File: src/rtl/decode_pkg.sv
// Shared definitions for the decode stage: widths, instruction field positions,
// special opcodes, the NOP instruction word and the operand-forwarding selector.
package decode_pkg;

    localparam int unsigned DATA_W = 16;
    localparam int unsigned NREGS  = 8;
    localparam int unsigned ADR_W  = 3;
    localparam int unsigned INST_W = 16;
    localparam int unsigned COP_W  = 4;

    // Instruction layout: cop | dest | srcA | srcB | free
    localparam int unsigned COP_MSB  = 15;
    localparam int unsigned COP_LSB  = 12;
    localparam int unsigned DEST_MSB = 11;
    localparam int unsigned DEST_LSB = 9;
    localparam int unsigned SRCA_MSB = 8;
    localparam int unsigned SRCA_LSB = 6;
    localparam int unsigned SRCB_MSB = 5;
    localparam int unsigned SRCB_LSB = 3;
    localparam int unsigned FREE_MSB = 2;
    localparam int unsigned FREE_LSB = 0;

    localparam logic [COP_W-1:0]  NOP_COP  = 4'b1111;
    localparam logic [COP_W-1:0]  IMM_COP  = 4'b0011;
    localparam logic [INST_W-1:0] NOP_WORD = {NOP_COP, 12'h000};

    // The ALU result belongs to the instruction one ahead, so it beats whatever
    // the register file (including its same-cycle writeback bypass) returns.
    function automatic logic [DATA_W-1:0] select_operand(
        input logic              fwd_we,
        input logic [ADR_W-1:0]  fwd_adr,
        input logic [DATA_W-1:0] fwd_data,
        input logic [ADR_W-1:0]  src_adr,
        input logic [DATA_W-1:0] rf_data
    );
        if (fwd_we && (fwd_adr == src_adr)) begin
            return fwd_data;
        end
        return rf_data;
    endfunction

endpackage

File: src/rtl/decode_stage_regfile.sv
// Architectural register file: NREGS x DATA_W, one write port, two combinational
// read ports. A read of the address being written this cycle returns the write data.
// Ports:
//   clk, reset         clock, asynchronous active-low reset (clears all registers)
//   wr_en/wr_adr/wr_data  write port, committed on the rising edge
//   rd_adr_a/rd_data_a    read port A
//   rd_adr_b/rd_data_b    read port B
module decode_stage_regfile
    import decode_pkg::*;
(
    input  logic              clk,
    input  logic              reset,
    input  logic              wr_en,
    input  logic [ADR_W-1:0]  wr_adr,
    input  logic [DATA_W-1:0] wr_data,
    input  logic [ADR_W-1:0]  rd_adr_a,
    output logic [DATA_W-1:0] rd_data_a,
    input  logic [ADR_W-1:0]  rd_adr_b,
    output logic [DATA_W-1:0] rd_data_b
);

    logic [DATA_W-1:0] mem_q [NREGS];

    always_ff @(posedge clk or negedge reset) begin
        if (!reset) begin
            for (int i = 0; i < NREGS; i++) begin
                mem_q[i] <= '0;
            end
        end else if (wr_en) begin
            mem_q[wr_adr] <= wr_data;
        end
    end

    always_comb begin
        rd_data_a = mem_q[rd_adr_a];
        rd_data_b = mem_q[rd_adr_b];
        if (wr_en && (wr_adr == rd_adr_a)) begin
            rd_data_a = wr_data;
        end
        if (wr_en && (wr_adr == rd_adr_b)) begin
            rd_data_b = wr_data;
        end
    end

endmodule

File: src/rtl/decode_stage.sv
// Decode stage: latches the fetched instruction, splits it into fields, reads two
// operands from the register file and forwards newer ALU/writeback results into them.
// Ports:
//   clk, reset                  clock, asynchronous active-low reset
//   enable, flush, instruction  IR load control (flush wins) and fetched word
//   alu_fwd_*                   result from the ALU stage, forwarded to operands
//   wb_*                        writeback port into the register file
//   regA, regB                  operands to the ALU stage
//   cop, destReg_adr, we        opcode, destination and its write enable
//   regA_adr, regB_adr, inst_freeBits  raw fields (also the 9-bit immediate)
module decode_stage
    import decode_pkg::*;
(
    input  logic              clk,
    input  logic              reset,
    input  logic              enable,
    input  logic              flush,
    input  logic [INST_W-1:0] instruction,
    input  logic [DATA_W-1:0] alu_fwd_result,
    input  logic [ADR_W-1:0]  alu_fwd_adr,
    input  logic              alu_fwd_we,
    input  logic [DATA_W-1:0] wb_data,
    input  logic [ADR_W-1:0]  wb_adr,
    input  logic              wb_we,
    output logic [DATA_W-1:0] regA,
    output logic [DATA_W-1:0] regB,
    output logic [COP_W-1:0]  cop,
    output logic [ADR_W-1:0]  destReg_adr,
    output logic              we,
    output logic [ADR_W-1:0]  regA_adr,
    output logic [ADR_W-1:0]  regB_adr,
    output logic [ADR_W-1:0]  inst_freeBits
);

    logic [INST_W-1:0] ir_q;
    logic              ir_valid_q;
    logic [DATA_W-1:0] rf_a;
    logic [DATA_W-1:0] rf_b;

    always_ff @(posedge clk or negedge reset) begin
        if (!reset) begin
            ir_q       <= NOP_WORD;
            ir_valid_q <= 1'b0;
        end else if (flush) begin
            ir_q       <= NOP_WORD;
            ir_valid_q <= 1'b0;
        end else if (enable) begin
            ir_q       <= instruction;
            ir_valid_q <= 1'b1;
        end
    end

    always_comb begin
        cop           = ir_q[COP_MSB:COP_LSB];
        destReg_adr   = ir_q[DEST_MSB:DEST_LSB];
        regA_adr      = ir_q[SRCA_MSB:SRCA_LSB];
        regB_adr      = ir_q[SRCB_MSB:SRCB_LSB];
        inst_freeBits = ir_q[FREE_MSB:FREE_LSB];
        // A bubble still drives operands; only the write enable is suppressed.
        we            = ir_valid_q && (ir_q[COP_MSB:COP_LSB] != NOP_COP);
    end

    // Writeback bypass lives in the register file; ALU forwarding sits on top of it.
    decode_stage_regfile u_regfile (
        .clk       (clk),
        .reset     (reset),
        .wr_en     (wb_we),
        .wr_adr    (wb_adr),
        .wr_data   (wb_data),
        .rd_adr_a  (ir_q[SRCA_MSB:SRCA_LSB]),
        .rd_data_a (rf_a),
        .rd_adr_b  (ir_q[SRCB_MSB:SRCB_LSB]),
        .rd_data_b (rf_b)
    );

    always_comb begin
        regA = select_operand(alu_fwd_we, alu_fwd_adr, alu_fwd_result,
                              ir_q[SRCA_MSB:SRCA_LSB], rf_a);
        regB = select_operand(alu_fwd_we, alu_fwd_adr, alu_fwd_result,
                              ir_q[SRCB_MSB:SRCB_LSB], rf_b);
    end

endmodule

File: config.mk
export PLATFORM = ihp-sg13g2
export DESIGN_NAME = decode_stage
export DESIGN_NICKNAME = d
export VERILOG_FILES = /design/src/rtl/decode_pkg.sv /design/src/rtl/decode_stage_regfile.sv /design/src/rtl/decode_stage.sv
export SDC_FILE = /design/constraint.sdc
export NUM_CORES = 1
export LEC_CHECK = 0
export CAP_MARGIN = 40
export CELL_PAD_IN_SITES_DETAIL_PLACEMENT = 1
export CELL_PAD_IN_SITES_GLOBAL_PLACEMENT = 1
export CORE_UTILIZATION = 30
export DETAILED_ROUTE_END_ITERATION = 8
export DONT_BUFFER_PORTS = 1
export GPL_ROUTABILITY_DRIVEN = 0
export PLACE_DENSITY_LB_ADDON = 0.1
export SLEW_MARGIN = 20
export SYNTH_ARGS = -nofsm -noshare
export SYNTH_HDL_FRONTEND = slang
export SYNTH_HIERARCHICAL = 1
export SYNTH_SLANG_ARGS = --single-unit
export TNS_END_PERCENT = 5
File: constraint.sdc
create_clock -name clk -period 1.8 [get_ports clk]
set_input_delay 0.45 -clock clk [delete_from_list [all_inputs] [get_ports clk]]
set_output_delay 0.45 -clock clk [all_outputs]
set_load 0.02 [all_outputs]
==> impl_metrics.json, run 1 <==
{
  "run_status": "complete, but fails checks",
  "failed_checks": "fanout limit, setup timing",
  "place_inst": 584,
  "min_path_cells": 1,
  "chipHeight_um": 262,
  "ctsHtreeMaxLevel": 5,
  "portBuffers": 0,
  "layout.cells.non_filler": 662,
  "core_sq_mm": 0.0504,
  "final_cell_area_sq_mm": 0.0172,
  "postLayoutCoreUtil_pct": 34.2,
  "max_freq_ghz": 0.506,
  "ant_nets": 0,
  "grt_first_pass_wirelength_um": 49800,
  "use_metal3_pct": 11.2,
  "period_share_pct": 110,
  "r2r.worst_path.cells": 5,
  "route.final.wire_length_um": 34300,
  "cp_buf_inv_count": 2,
  "tritoncts_num_sinks": 145,
  "power.static_leakage_uw": 2.18,
  "die_outline_area_sq_mm": 0.0685,
  "path_delay_family": "multiplexers",
  "hpwl_um": 24100,
  "cp_cell_sequence": "xnor2_1 > nand4_1 > buf_8 > buf_4 > mux2_1 > mux2_2",
  "yosys.cell_types.count": 23,
  "layout.cells.most_common": "sg13g2_mux2_1",
  "setup.reg_to_reg.worst_slack_ns": 1.02,
  "gr-usage-metal2_pct": 15.7,
  "post_drt_via_cell_ratio": 7.60,
  "worstSetupStartpointType": "register",
  "critical_path.max_fanout": 7,
  "fanout_violations": 1,
  "synthCells": 586,
  "detailedRoute.firstIterationViolations": 137,
  "pin_count_of_the_biggest_net_entering_global_routing": 146,
  "seqCellArea_sq_mm": 0.00711,
  "hold_ws_ns": 0.133,
  "hold_path_end": "ir_q[5]$_DFFE_PN0P_",
  "synth.net_count": 646,
  "slowest_stage": "sg13g2_nand4_1",
  "timing_worst_slew_pin_value_ns": 0.360,
  "drive_gt1_share_pct": 21.5,
  "cts.hold.buffers_added": 0,
  "critical_path_class": "register to output port",
  "cap_viol_max_count": 0,
  "maxSlewViolCount": 0,
  "path_clk_slew_ns": 0.03,
  "cts_buffers": 49,
  "first_global_vias": 5749,
  "width_of_the_die_um": 262,
  "metal3_length_um": 15800,
  "setup_repair_after_global_routing_missed_its_margin": "yes",
  "placement.setup.worst_slack_ns": -0.0417,
  "final_cell_mix": "sg13g2_mux2_1, sg13g2_dfrbpq_1, sg13g2_mux4_1, sg13g2_buf_8, sg13g2_mux2_2",
  "hold_path_startpoint": "flush",
  "power-per-cell-area_mw_per_mm2": 638,
  "tritoncts": "done",
  "yosysWarnings": 4,
  "grt_remaining_overflow": 0,
  "critPathArrivalTime_ns": 1.53,
  "routedWlPerCell_um": 51.8,
  "initial_core_utilization_pct": 30.6,
  "crit-reg2reg-launch": "ir_q[7]$_DFFE_PN0P_",
  "num_vias": 5034,
  "period_needed_ns": 1.98,
  "hold_path_class": "input pin to register",
  "wl_metal2_um": 18400,
  "dpl-instance-area_sq_mm": 0.0153,
  "area_growth_syn_to_layout_pct": 11.9,
  "grt_usage_pct": 6.61,
  "busiest_layer": "Metal2",
  "multi_input_area_sq_mm": 0.00734,
  "vdd_drop_max_v": 0.00960,
  "mappedNetlistArea_sq_mm": 0.0154,
  "metal4RoutedLength_um": 62,
  "setup.worst_path.end_class": "output port",
  "antenna_cells_inserted": 0,
  "grt_util_metal4_pct": 0,
  "crit_path_max_incr_delay_ns": 0.24,
  "detail_route.first_pass.iterations": 4,
  "reg2reg_to": "ir_q[7]$_DFFE_PN0P_",
  "seq_area_frac_synth_pct": 46.1,
  "synth-seq-cells": 145,
  "io_pins": 109,
  "insertion_delay_ns": 0.37,
  "clockRootBuffer": "sg13g2_buf_8",
  "number_of_well_taps": 0,
  "syn_avg_cell_area_sq_um": 26.3,
  "largest_buffer_count_on_any_clock_path": 3,
  "clock_skew_ns": 0,
  "fin_ws_ns": -0.178,
  "fillCellCount": 3217,
  "slew-limit-headroom_pct": 85.6,
  "crit_required_ns": 1.35,
  "floorplan.rows": 59,
  "number_of_antenna_violations_at_the_first_check_in_global_routing": 0,
  "hold_viol_final": 0,
  "route.detailed.drc": 0,
  "final-setup-viol-count": 32,
  "nets": 709
}
## Yosys cell counts
master	n	area, sq um
sg13g2_a21oi_1	12	109
sg13g2_buf_1	24	174
sg13g2_buf_16	2	90.7
sg13g2_buf_2	11	99.8
sg13g2_buf_4	10	145
sg13g2_buf_8	21	495
sg13g2_dfrbpq_1	145	7100
sg13g2_inv_1	4	21.8
sg13g2_mux2_1	218	3960
sg13g2_mux2_2	6	120
sg13g2_mux4_1	64	2440
sg13g2_nand2_1	17	123
sg13g2_nand2_2	1	10.9
sg13g2_nand2b_1	14	127
sg13g2_nand2b_2	1	14.5
sg13g2_nand4_1	4	43.5
sg13g2_nor2_1	11	79.8
sg13g2_nor2b_1	1	9.07
sg13g2_nor4_1	1	10.9
sg13g2_o21ai_1	4	36.3
sg13g2_or2_1	1	9.07
sg13g2_or3_1	2	25.4
sg13g2_xnor2_1	12	174
## per-stage QoR
stage | setup TNS [ns] | power [uW]
final | -4.77 | 11000
after global routing | -8.38 | 11400
after CTS | -6.30 | 11100
after detailed placement | -0.357 | 7120
after global placement | -0.461 | 7090
after floorplan | 0 | 6790
## power breakdown
part	internal [uW]	switching [uW]
Clock	2660	1200
Sequential	5150	314
Combinational	1060	607
Total	8880	2120
## kinds of logic after synthesis
group                  share of synthesized area [%]
AND/OR/NAND/NOR                                 2.94
buffers and inverters                           6.66
flip-flops                                      46.1
multiplexers                                    42.3
XOR/XNOR                                        1.13
AO/OA/AOI/OAI                                  0.942
## final cells by class
class | instances | share of cell area, %
inverter | 4 | 0.126
sequential | 145 | 41.3
clock buffer | 49 | 8.72
timing repair buffer | 80 | 6.88
multi-input combinational | 369 | 42.5
clock inverter | 15 | 0.473
## how the worst max path moves through the flow
stage                              startpoint       end  slack, ns  cells past startpoint
after floorplan                     wb_adr[1]  regA[10]       0.15                      7
after global placement    ir_q[7]$_DFFE_PN0P_  regA[13]      -0.05                      6
after detailed placement  ir_q[7]$_DFFE_PN0P_   regA[6]      -0.04                      6
after CTS                 ir_q[5]$_DFFE_PN0P_  regB[10]      -0.21                      6
after global routing      ir_q[5]$_DFFE_PN0P_  regB[15]      -0.28                      6
final                     ir_q[6]$_DFFE_PN0P_  regA[11]      -0.18                      6
## sequential cells by signal, summed over array words and instances (netlist names)
| register | flops |
|---|---|
| ir_valid_q | 1 |
| u_regfile/mem_q | 128 |
| ir_q | 16 |
## what timing repair did
| item | in CTS | in global routing |
|---|---|---|
| endpoints found under the setup margin | 32 | 32 |
| setup buffers | 13 | 1 |
| gates cloned | 0 | 0 |
| resized for setup | 54 | 2 |
| hold endpoints to repair | 0 | 0 |
| pin swaps | 5 | 1 |
## metal layers
metal,share of wire [%],up-vias
Metal5,0,-
Metal4,0.18,0
Metal3,46,16
Metal2,54,2514
Metal1,-,2504
Note: power is estimated with default switching activity, not from simulation.
==> run 2: changes to the inputs <==
SYNTH_HIERARCHICAL = not set   (was 1)
==> run 2 against run 1 <==
Against the previous run: the flow still finishes with violations (fanout limit, setup timing); clock-buffer cell count is the same; via count grew 0.87%; die area shrank 1.0%; sequential cell count is the same; cell count shrank 0.45%; combinational power is essentially flat; routed wire length grew 2.8%; register-to-register slack lost 0.11 ns; clock skew is the same; worst hold slack lost 0.0011 ns.
==> impl_metrics.json, run 2 <==
{
  "route.final.wire_length_um": 35300,
  "timing_worst_slew_pin_value_ns": 0.321,
  "synthCells": 587,
  "layout.cells.most_common": "sg13g2_mux2_1",
  "ctsHtreeMaxLevel": 5,
  "setup_repair_after_global_routing_missed_its_margin": "yes",
  "clockRootBuffer": "sg13g2_buf_8",
  "insertion_delay_ns": 0.37,
  "biggestRegsByFlops": "u_regfile.mem_q: 128 flops, ir_q: 16 flops, ir_valid_q: 1 flops",
  "nets": 706,
  "route.detailed.drc": 0,
  "mappedNetlistArea_sq_mm": 0.0152,
  "power-per-cell-area_mw_per_mm2": 639,
  "yosys.cell_types.count": 19,
  "antenna_cells_inserted": 0,
  "period_needed_ns": 1.98,
  "detailedRoute.firstIterationViolations": 183,
  "drive_gt1_share_pct": 22.0,
  "multi_input_area_sq_mm": 0.00733,
  "grt_remaining_overflow": 0,
  "final-setup-viol-count": 32,
  "die_outline_area_sq_mm": 0.0678,
  "clock_skew_ns": 0,
  "hpwl_um": 25100,
  "yosysWarnings": 1,
  "synth.largest_area_cell": "sg13g2_dfrbpq_1",
  "critPathArrivalTime_ns": 1.53,
  "tritoncts": "done",
  "first_global_vias": 5760,
  "floorplan.rows": 59,
  "fillCellCount": 3187,
  "synth_flop_cell": "sg13g2_dfrbpq_1",
  "initial_core_utilization_pct": 30.4,
  "chipHeight_um": 260,
  "number_of_antenna_violations_at_the_first_check_in_global_routing": 0,
  "critical_path_class": "register to output port",
  "failed_checks": "fanout limit, setup timing",
  "post_drt_via_cell_ratio": 7.71,
  "critical_path.max_fanout": 8,
  "io_pins": 109,
  "path_clk_slew_ns": 0.03,
  "synth_common_cells": "sg13g2_mux2_1, sg13g2_dfrbpq_1, sg13g2_mux4_1",
  "run_status": "complete, but fails checks",
  "width_of_the_die_um": 260,
  "dpl-instance-area_sq_mm": 0.0152,
  "final_cell_area_sq_mm": 0.0172,
  "fanout_violations": 1,
  "hold_path_class": "input pin to register",
  "period_share_pct": 110,
  "synth.net_count": 647,
  "hold_viol_final": 0,
  "area_growth_syn_to_layout_pct": 13.0,
  "max_ffs_per_register": 128,
  "register_with_the_highest_flop_count": "u_regfile.mem_q",
  "worstSetupStartpointType": "register",
  "num_vias": 5078,
  "fin_ws_ns": -0.175,
  "maxSlewViolCount": 0,
  "seqCellArea_sq_mm": 0.00711,
  "hold_ws_ns": 0.132,
  "max_freq_ghz": 0.506,
  "number_of_well_taps": 0,
  "pin_count_of_the_biggest_net_entering_global_routing": 146,
  "largest_buffer_count_on_any_clock_path": 3,
  "core_sq_mm": 0.0501,
  "syn_avg_cell_area_sq_um": 26.0,
  "portBuffers": 0,
  "grt_first_pass_wirelength_um": 51600,
  "final_cell_mix": "sg13g2_mux2_1, sg13g2_dfrbpq_1, sg13g2_mux4_1, sg13g2_buf_8, sg13g2_mux2_2",
  "cap_viol_max_count": 0,
  "vdd_drop_max_v": 0.00372,
  "slew-limit-headroom_pct": 87.2,
  "setup.worst_path.end_class": "output port",
  "seq_area_frac_synth_pct": 46.6,
  "synth.area.top_cells": "sg13g2_dfrbpq_1, sg13g2_mux2_1, sg13g2_mux4_1",
  "leading_cell_type_by_number_of_instances_after_synthesis": "sg13g2_mux2_1",
  "tritoncts_num_sinks": 145,
  "ant_nets": 0,
  "synth-seq-cells": 145,
  "power.static_leakage_uw": 2.16,
  "detail_route.first_pass.iterations": 4,
  "synth_top_area_share_pct": 46.6,
  "crit_required_ns": 1.35,
  "grt_usage_pct": 6.95,
  "cts_buffers": 49,
  "routedWlPerCell_um": 53.5
}
==> run 2: logic make-up (layout without fill, tap and decap cells) <==
family / after synthesis / count (layout) / synth area share [%]
compound gates: 16 / 16 / 0.953
xor+xnor: 12 / 12 / 1.14
buf+inv: 72 / 144 / 5.68
flops: 145 / 145 / 46.6
mux: 288 / 288 / 42.7
simple gates: 54 / 54 / 2.92
==> run 2: critical path, cell delays in order, from the launching register on <==
cell and delay [ns]:
sg13g2_dfrbpq_2 0.25, sg13g2_buf_2 0.13, sg13g2_buf_8 0.09, sg13g2_buf_8 0.09, sg13g2_mux4_1 0.14, sg13g2_mux2_1 0.15
sg13g2_mux2_1 0.13, sg13g2_mux2_2 0.17
==> run 2: per-layer routing <==
metal   vias to the layer above  share of wire, %  routed length (um)  track usage, %
Metal1                     2504                 -                   -               -
Metal2                     2553                51               18100            16.1
Metal5                        -             0.011                   4               0
Metal3                       19                48               17000            12.1
Metal4                        2              0.57                 200               0
==> run 2: final timing paths <==
path | endpoint | cells after the start | slack [ns] | startpoint
max | regB[9] | 7 | -0.18 | ir_q[4]$_DFFE_PN0P_
min | ir_q[10]$_DFFE_PN0P_ | 1 | 0.13 | flush
max reg2reg | ir_q[6]$_DFFE_PN0P_ | 4 | 0.91 | ir_q[6]$_DFFE_PN0P_
min reg2reg | ir_valid_q$_DFFE_PN0P_ | 2 | 0.29 | ir_valid_q$_DFFE_PN0P_
max in group asynchronous | ir_q[11]$_DFFE_PN0P_ | 0 | 1.47 | reset
min in group asynchronous | u_regfile.mem_q[83]$_DFFE_PN0P_ | 0 | 0.21 | reset
==> run 2: per-stage QoR <==
stage | total power (uW) | instances | setup WS [ns] | utilization, % | setup TNS, ns
after floorplan | 6770 | 587 | 0.133 | - | 0
after global placement | 7090 | 586 | -0.0000332 | 30.3 | -0.0000332
after detailed placement | 7110 | 586 | 0.0289 | 30.3 | 0
after CTS | 11100 | 655 | -0.215 | 34.2 | -5.68
after global routing | 11400 | 659 | -0.278 | 34.4 | -7.86
final | 11000 | 659 | -0.175 | 34.4 | -4.35
==> run 2: power breakdown <==
| part | switching [uW] | internal (uW) |
|---|---|---|
| clock | 1200 | 2660 |
| combinational | 612 | 1060 |
| sequential | 315 | 5150 |
| total | 2120 | 8870 |
==> run 2: layout make-up <==
cell class	instances	share of cell area [%]
clock buffer	49	8.73
clock inverter	15	0.474
inverter	4	0.126
multi-input combinational	370	42.5
sequential	145	41.3
timing repair buffer	76	6.83
==> run 2: what timing repair did <==
action                                  in CTS  in global routing
setup buffers                                5                  4
pin swaps                                    3                  1
resized for setup                           76                 10
gates cloned                                 0                  0
hold buffers                                 0                  0
endpoints found under the setup margin      32                 32
==> run 3: changes to the inputs <==
CORE_ASPECT_RATIO = 0.7   (was not set)
HOLD_SLACK_MARGIN = 0.02   (was not set)
==> run 3 against run 2 <==
Against the previous run: the flow still finishes with violations (fanout limit, setup timing); combinational power about the same; sequential share of layout area is 0.44 points lower; register-to-register slack improved by 0.04 ns; highest routed layer is now Metal4; utilization up 0.60 points; largest power group unchanged; non-clock buffer count grew 3; sequential power hardly changed; die area increased by 0.37%; power increased by 0.48%.
==> impl_metrics.json, run 3 (same netlist as run 2, synthesis figures left out) <==
{
  "run_status": "complete, but fails checks",
  "failed_checks": "fanout limit, setup timing",
  "critical_path.max_fanout": 4,
  "report.power.total_uw": 11100,
  "critPathArrivalTime_ns": 1.48,
  "hold_path_startpoint": "flush",
  "hold_viol_final": 0,
  "portBuffers": 0,
  "floorplan.rows": 49,
  "power.static_leakage_uw": 2.14,
  "detailedRoute.firstIterationViolations": 179,
  "grt_remaining_overflow": 0,
  "cap_viol_max_count": 0,
  "final_cell_mix": "sg13g2_mux2_1, sg13g2_dfrbpq_1, sg13g2_mux4_1, sg13g2_buf_8, sg13g2_mux2_2",
  "max_ffs_per_register": 128,
  "layout.cells.most_common": "sg13g2_mux2_1",
  "ant_nets": 0,
  "initial_core_utilization_pct": 30.6,
  "nets": 709,
  "worstSetupStartpointType": "register",
  "setup.worst_path.end_class": "output port",
  "width_of_the_die_um": 304,
  "hold_ws_ns": 0.130,
  "tritoncts_num_sinks": 145,
  "num_vias": 4993,
  "routedWlPerCell_um": 54.1,
  "cts.hold.buffers_added": 0,
  "cp_cell_sequence": "buf_8 > buf_8 > mux4_1 > mux2_1 > mux2_1 > mux2_2",
  "seqCellArea_sq_mm": 0.00711,
  "slowest_stage": "sg13g2_dfrbpq_2",
  "grt_first_pass_wirelength_um": 51300,
  "number_of_well_taps": 0,
  "insertion_delay_ns": 0.37,
  "largest_buffer_count_on_any_clock_path": 3,
  "multi_input_area_sq_mm": 0.00732,
  "fin_ws_ns": -0.129,
  "clockRootBuffer": "sg13g2_buf_8",
  "max_freq_ghz": 0.518,
  "final-setup-viol-count": 32,
  "vdd_drop_max_v": 0.00513,
  "fillCellCount": 3132,
  "period_share_pct": 107,
  "maxSlewViolCount": 0,
  "io_pins": 109,
  "ctsHtreeMaxLevel": 5,
  "crit_required_ns": 1.35,
  "hold_path_class": "input pin to register",
  "path_delay_family": "multiplexers",
  "fanout_violations": 1,
  "hpwl_um": 25200,
  "period_needed_ns": 1.93,
  "reg2reg_to": "ir_q[7]$_DFFE_PN0P_",
  "critical_path_class": "register to output port",
  "timing_worst_slew_pin_value_ns": 0.436,
  "hold_path_end": "ir_q[8]$_DFFE_PN0P_",
  "cp_buf_inv_count": 2,
  "setup.reg_to_reg.worst_slack_ns": 0.95,
  "number_of_antenna_violations_at_the_first_check_in_global_routing": 0,
  "drive_gt1_share_pct": 23.1,
  "chipHeight_um": 224,
  "register_with_the_highest_flop_count": "u_regfile.mem_q",
  "r2r.worst_path.cells": 5,
  "biggestRegsByFlops": "u_regfile.mem_q: 128 flops, ir_q: 16 flops, ir_valid_q: 1 flops",
  "area_growth_syn_to_layout_pct": 14.3,
  "post_drt_via_cell_ratio": 7.54,
  "route.final.wire_length_um": 35800,
  "tritoncts": "done",
  "slew-limit-headroom_pct": 82.6,
  "crit-reg2reg-launch": "ir_q[7]$_DFFE_PN0P_",
  "core_sq_mm": 0.0498,
  "cts_buffers": 49,
  "route.detailed.drc": 0,
  "detail_route.first_pass.iterations": 4,
  "antenna_cells_inserted": 0,
  "setup_repair_after_global_routing_missed_its_margin": "yes",
  "die_outline_area_sq_mm": 0.0680,
  "power-per-cell-area_mw_per_mm2": 635,
  "critical_path_depth": 6,
  "grt_usage_pct": 6.85,
  "first_global_vias": 5712,
  "path_clk_slew_ns": 0.03,
  "min_path_cells": 1,
  "crit_path_max_incr_delay_ns": 0.23,
  "clock_skew_ns": 0,
  "pin_count_of_the_biggest_net_entering_global_routing": 146
}
[run 3: cell count changes in the layout (fill, tap and decap cells not counted)]
cell,change
sg13g2_buf_1,-5
sg13g2_buf_16,+3
sg13g2_buf_4,+3
sg13g2_dfrbpq_1,-1
sg13g2_buf_8,+2
sg13g2_mux2_2,-1
sg13g2_mux2_1,+1
sg13g2_dfrbpq_2,+1
[run 3: cell type report]
| class | instances | area share [%] |
|---|---|---|
| clock buffer | 49 | 8.64 |
| timing repair buffer | 79 | 7.85 |
| sequential | 145 | 40.9 |
| inverter | 4 | 0.125 |
| clock inverter | 15 | 0.469 |
| multi-input combinational | 370 | 42.1 |
[run 3: power breakdown]
group	internal [uW]	total (uW)	switching (uW)
logic	1080	1700	621
registers	5150	5480	323
clock network	2660	3880	1210
[run 3: worst max-delay path by stage]
stage / from / endpoint / slack, ns
floorplan: wb_adr[1] / regA[10] / 0.13
global placement: ir_q[5]$_DFFE_PN0P_ / regB[15] / 0.04
detailed placement: ir_q[8]$_DFFE_PN0P_ / regA[8] / 0.05
CTS: ir_q[8]$_DFFE_PN0P_ / regA[7] / -0.18
global route: ir_q[8]$_DFFE_PN0P_ / regA[7] / -0.24
finish: ir_q[8]$_DFFE_PN0P_ / regA[11] / -0.13
[run 3: layer usage]
layer   up-vias  wire [um]  global-route usage [%]
Metal1     2500          -                       -
Metal2     2471      18200                    15.4
Metal3       22      17500                    12.2
Metal4        0        121                  0.0500
Metal5        -          0                       0
[run 3: metrics by stage]
stage / area, sq um / TNS, ns / utilization, % / worst slack [ns] / instances
after floorplan: 15200 / 0 / - / 0.133 / 587
after global placement: 15400 / 0 / 30.9 / 0.0427 / 590
after detailed placement: 15400 / 0 / 30.9 / 0.0524 / 590
after CTS: 17300 / -5.07 / 34.8 / -0.178 / 662
after global routing: 17400 / -6.46 / 35.0 / -0.239 / 662
final: 17400 / -3.14 / 35.0 / -0.129 / 662
[run 3: repair_timing]
action                     CTS  global route
setup buffers                8             0
setup endpoints to repair   32            32
pin swaps                    4             0
resized for setup           62            13
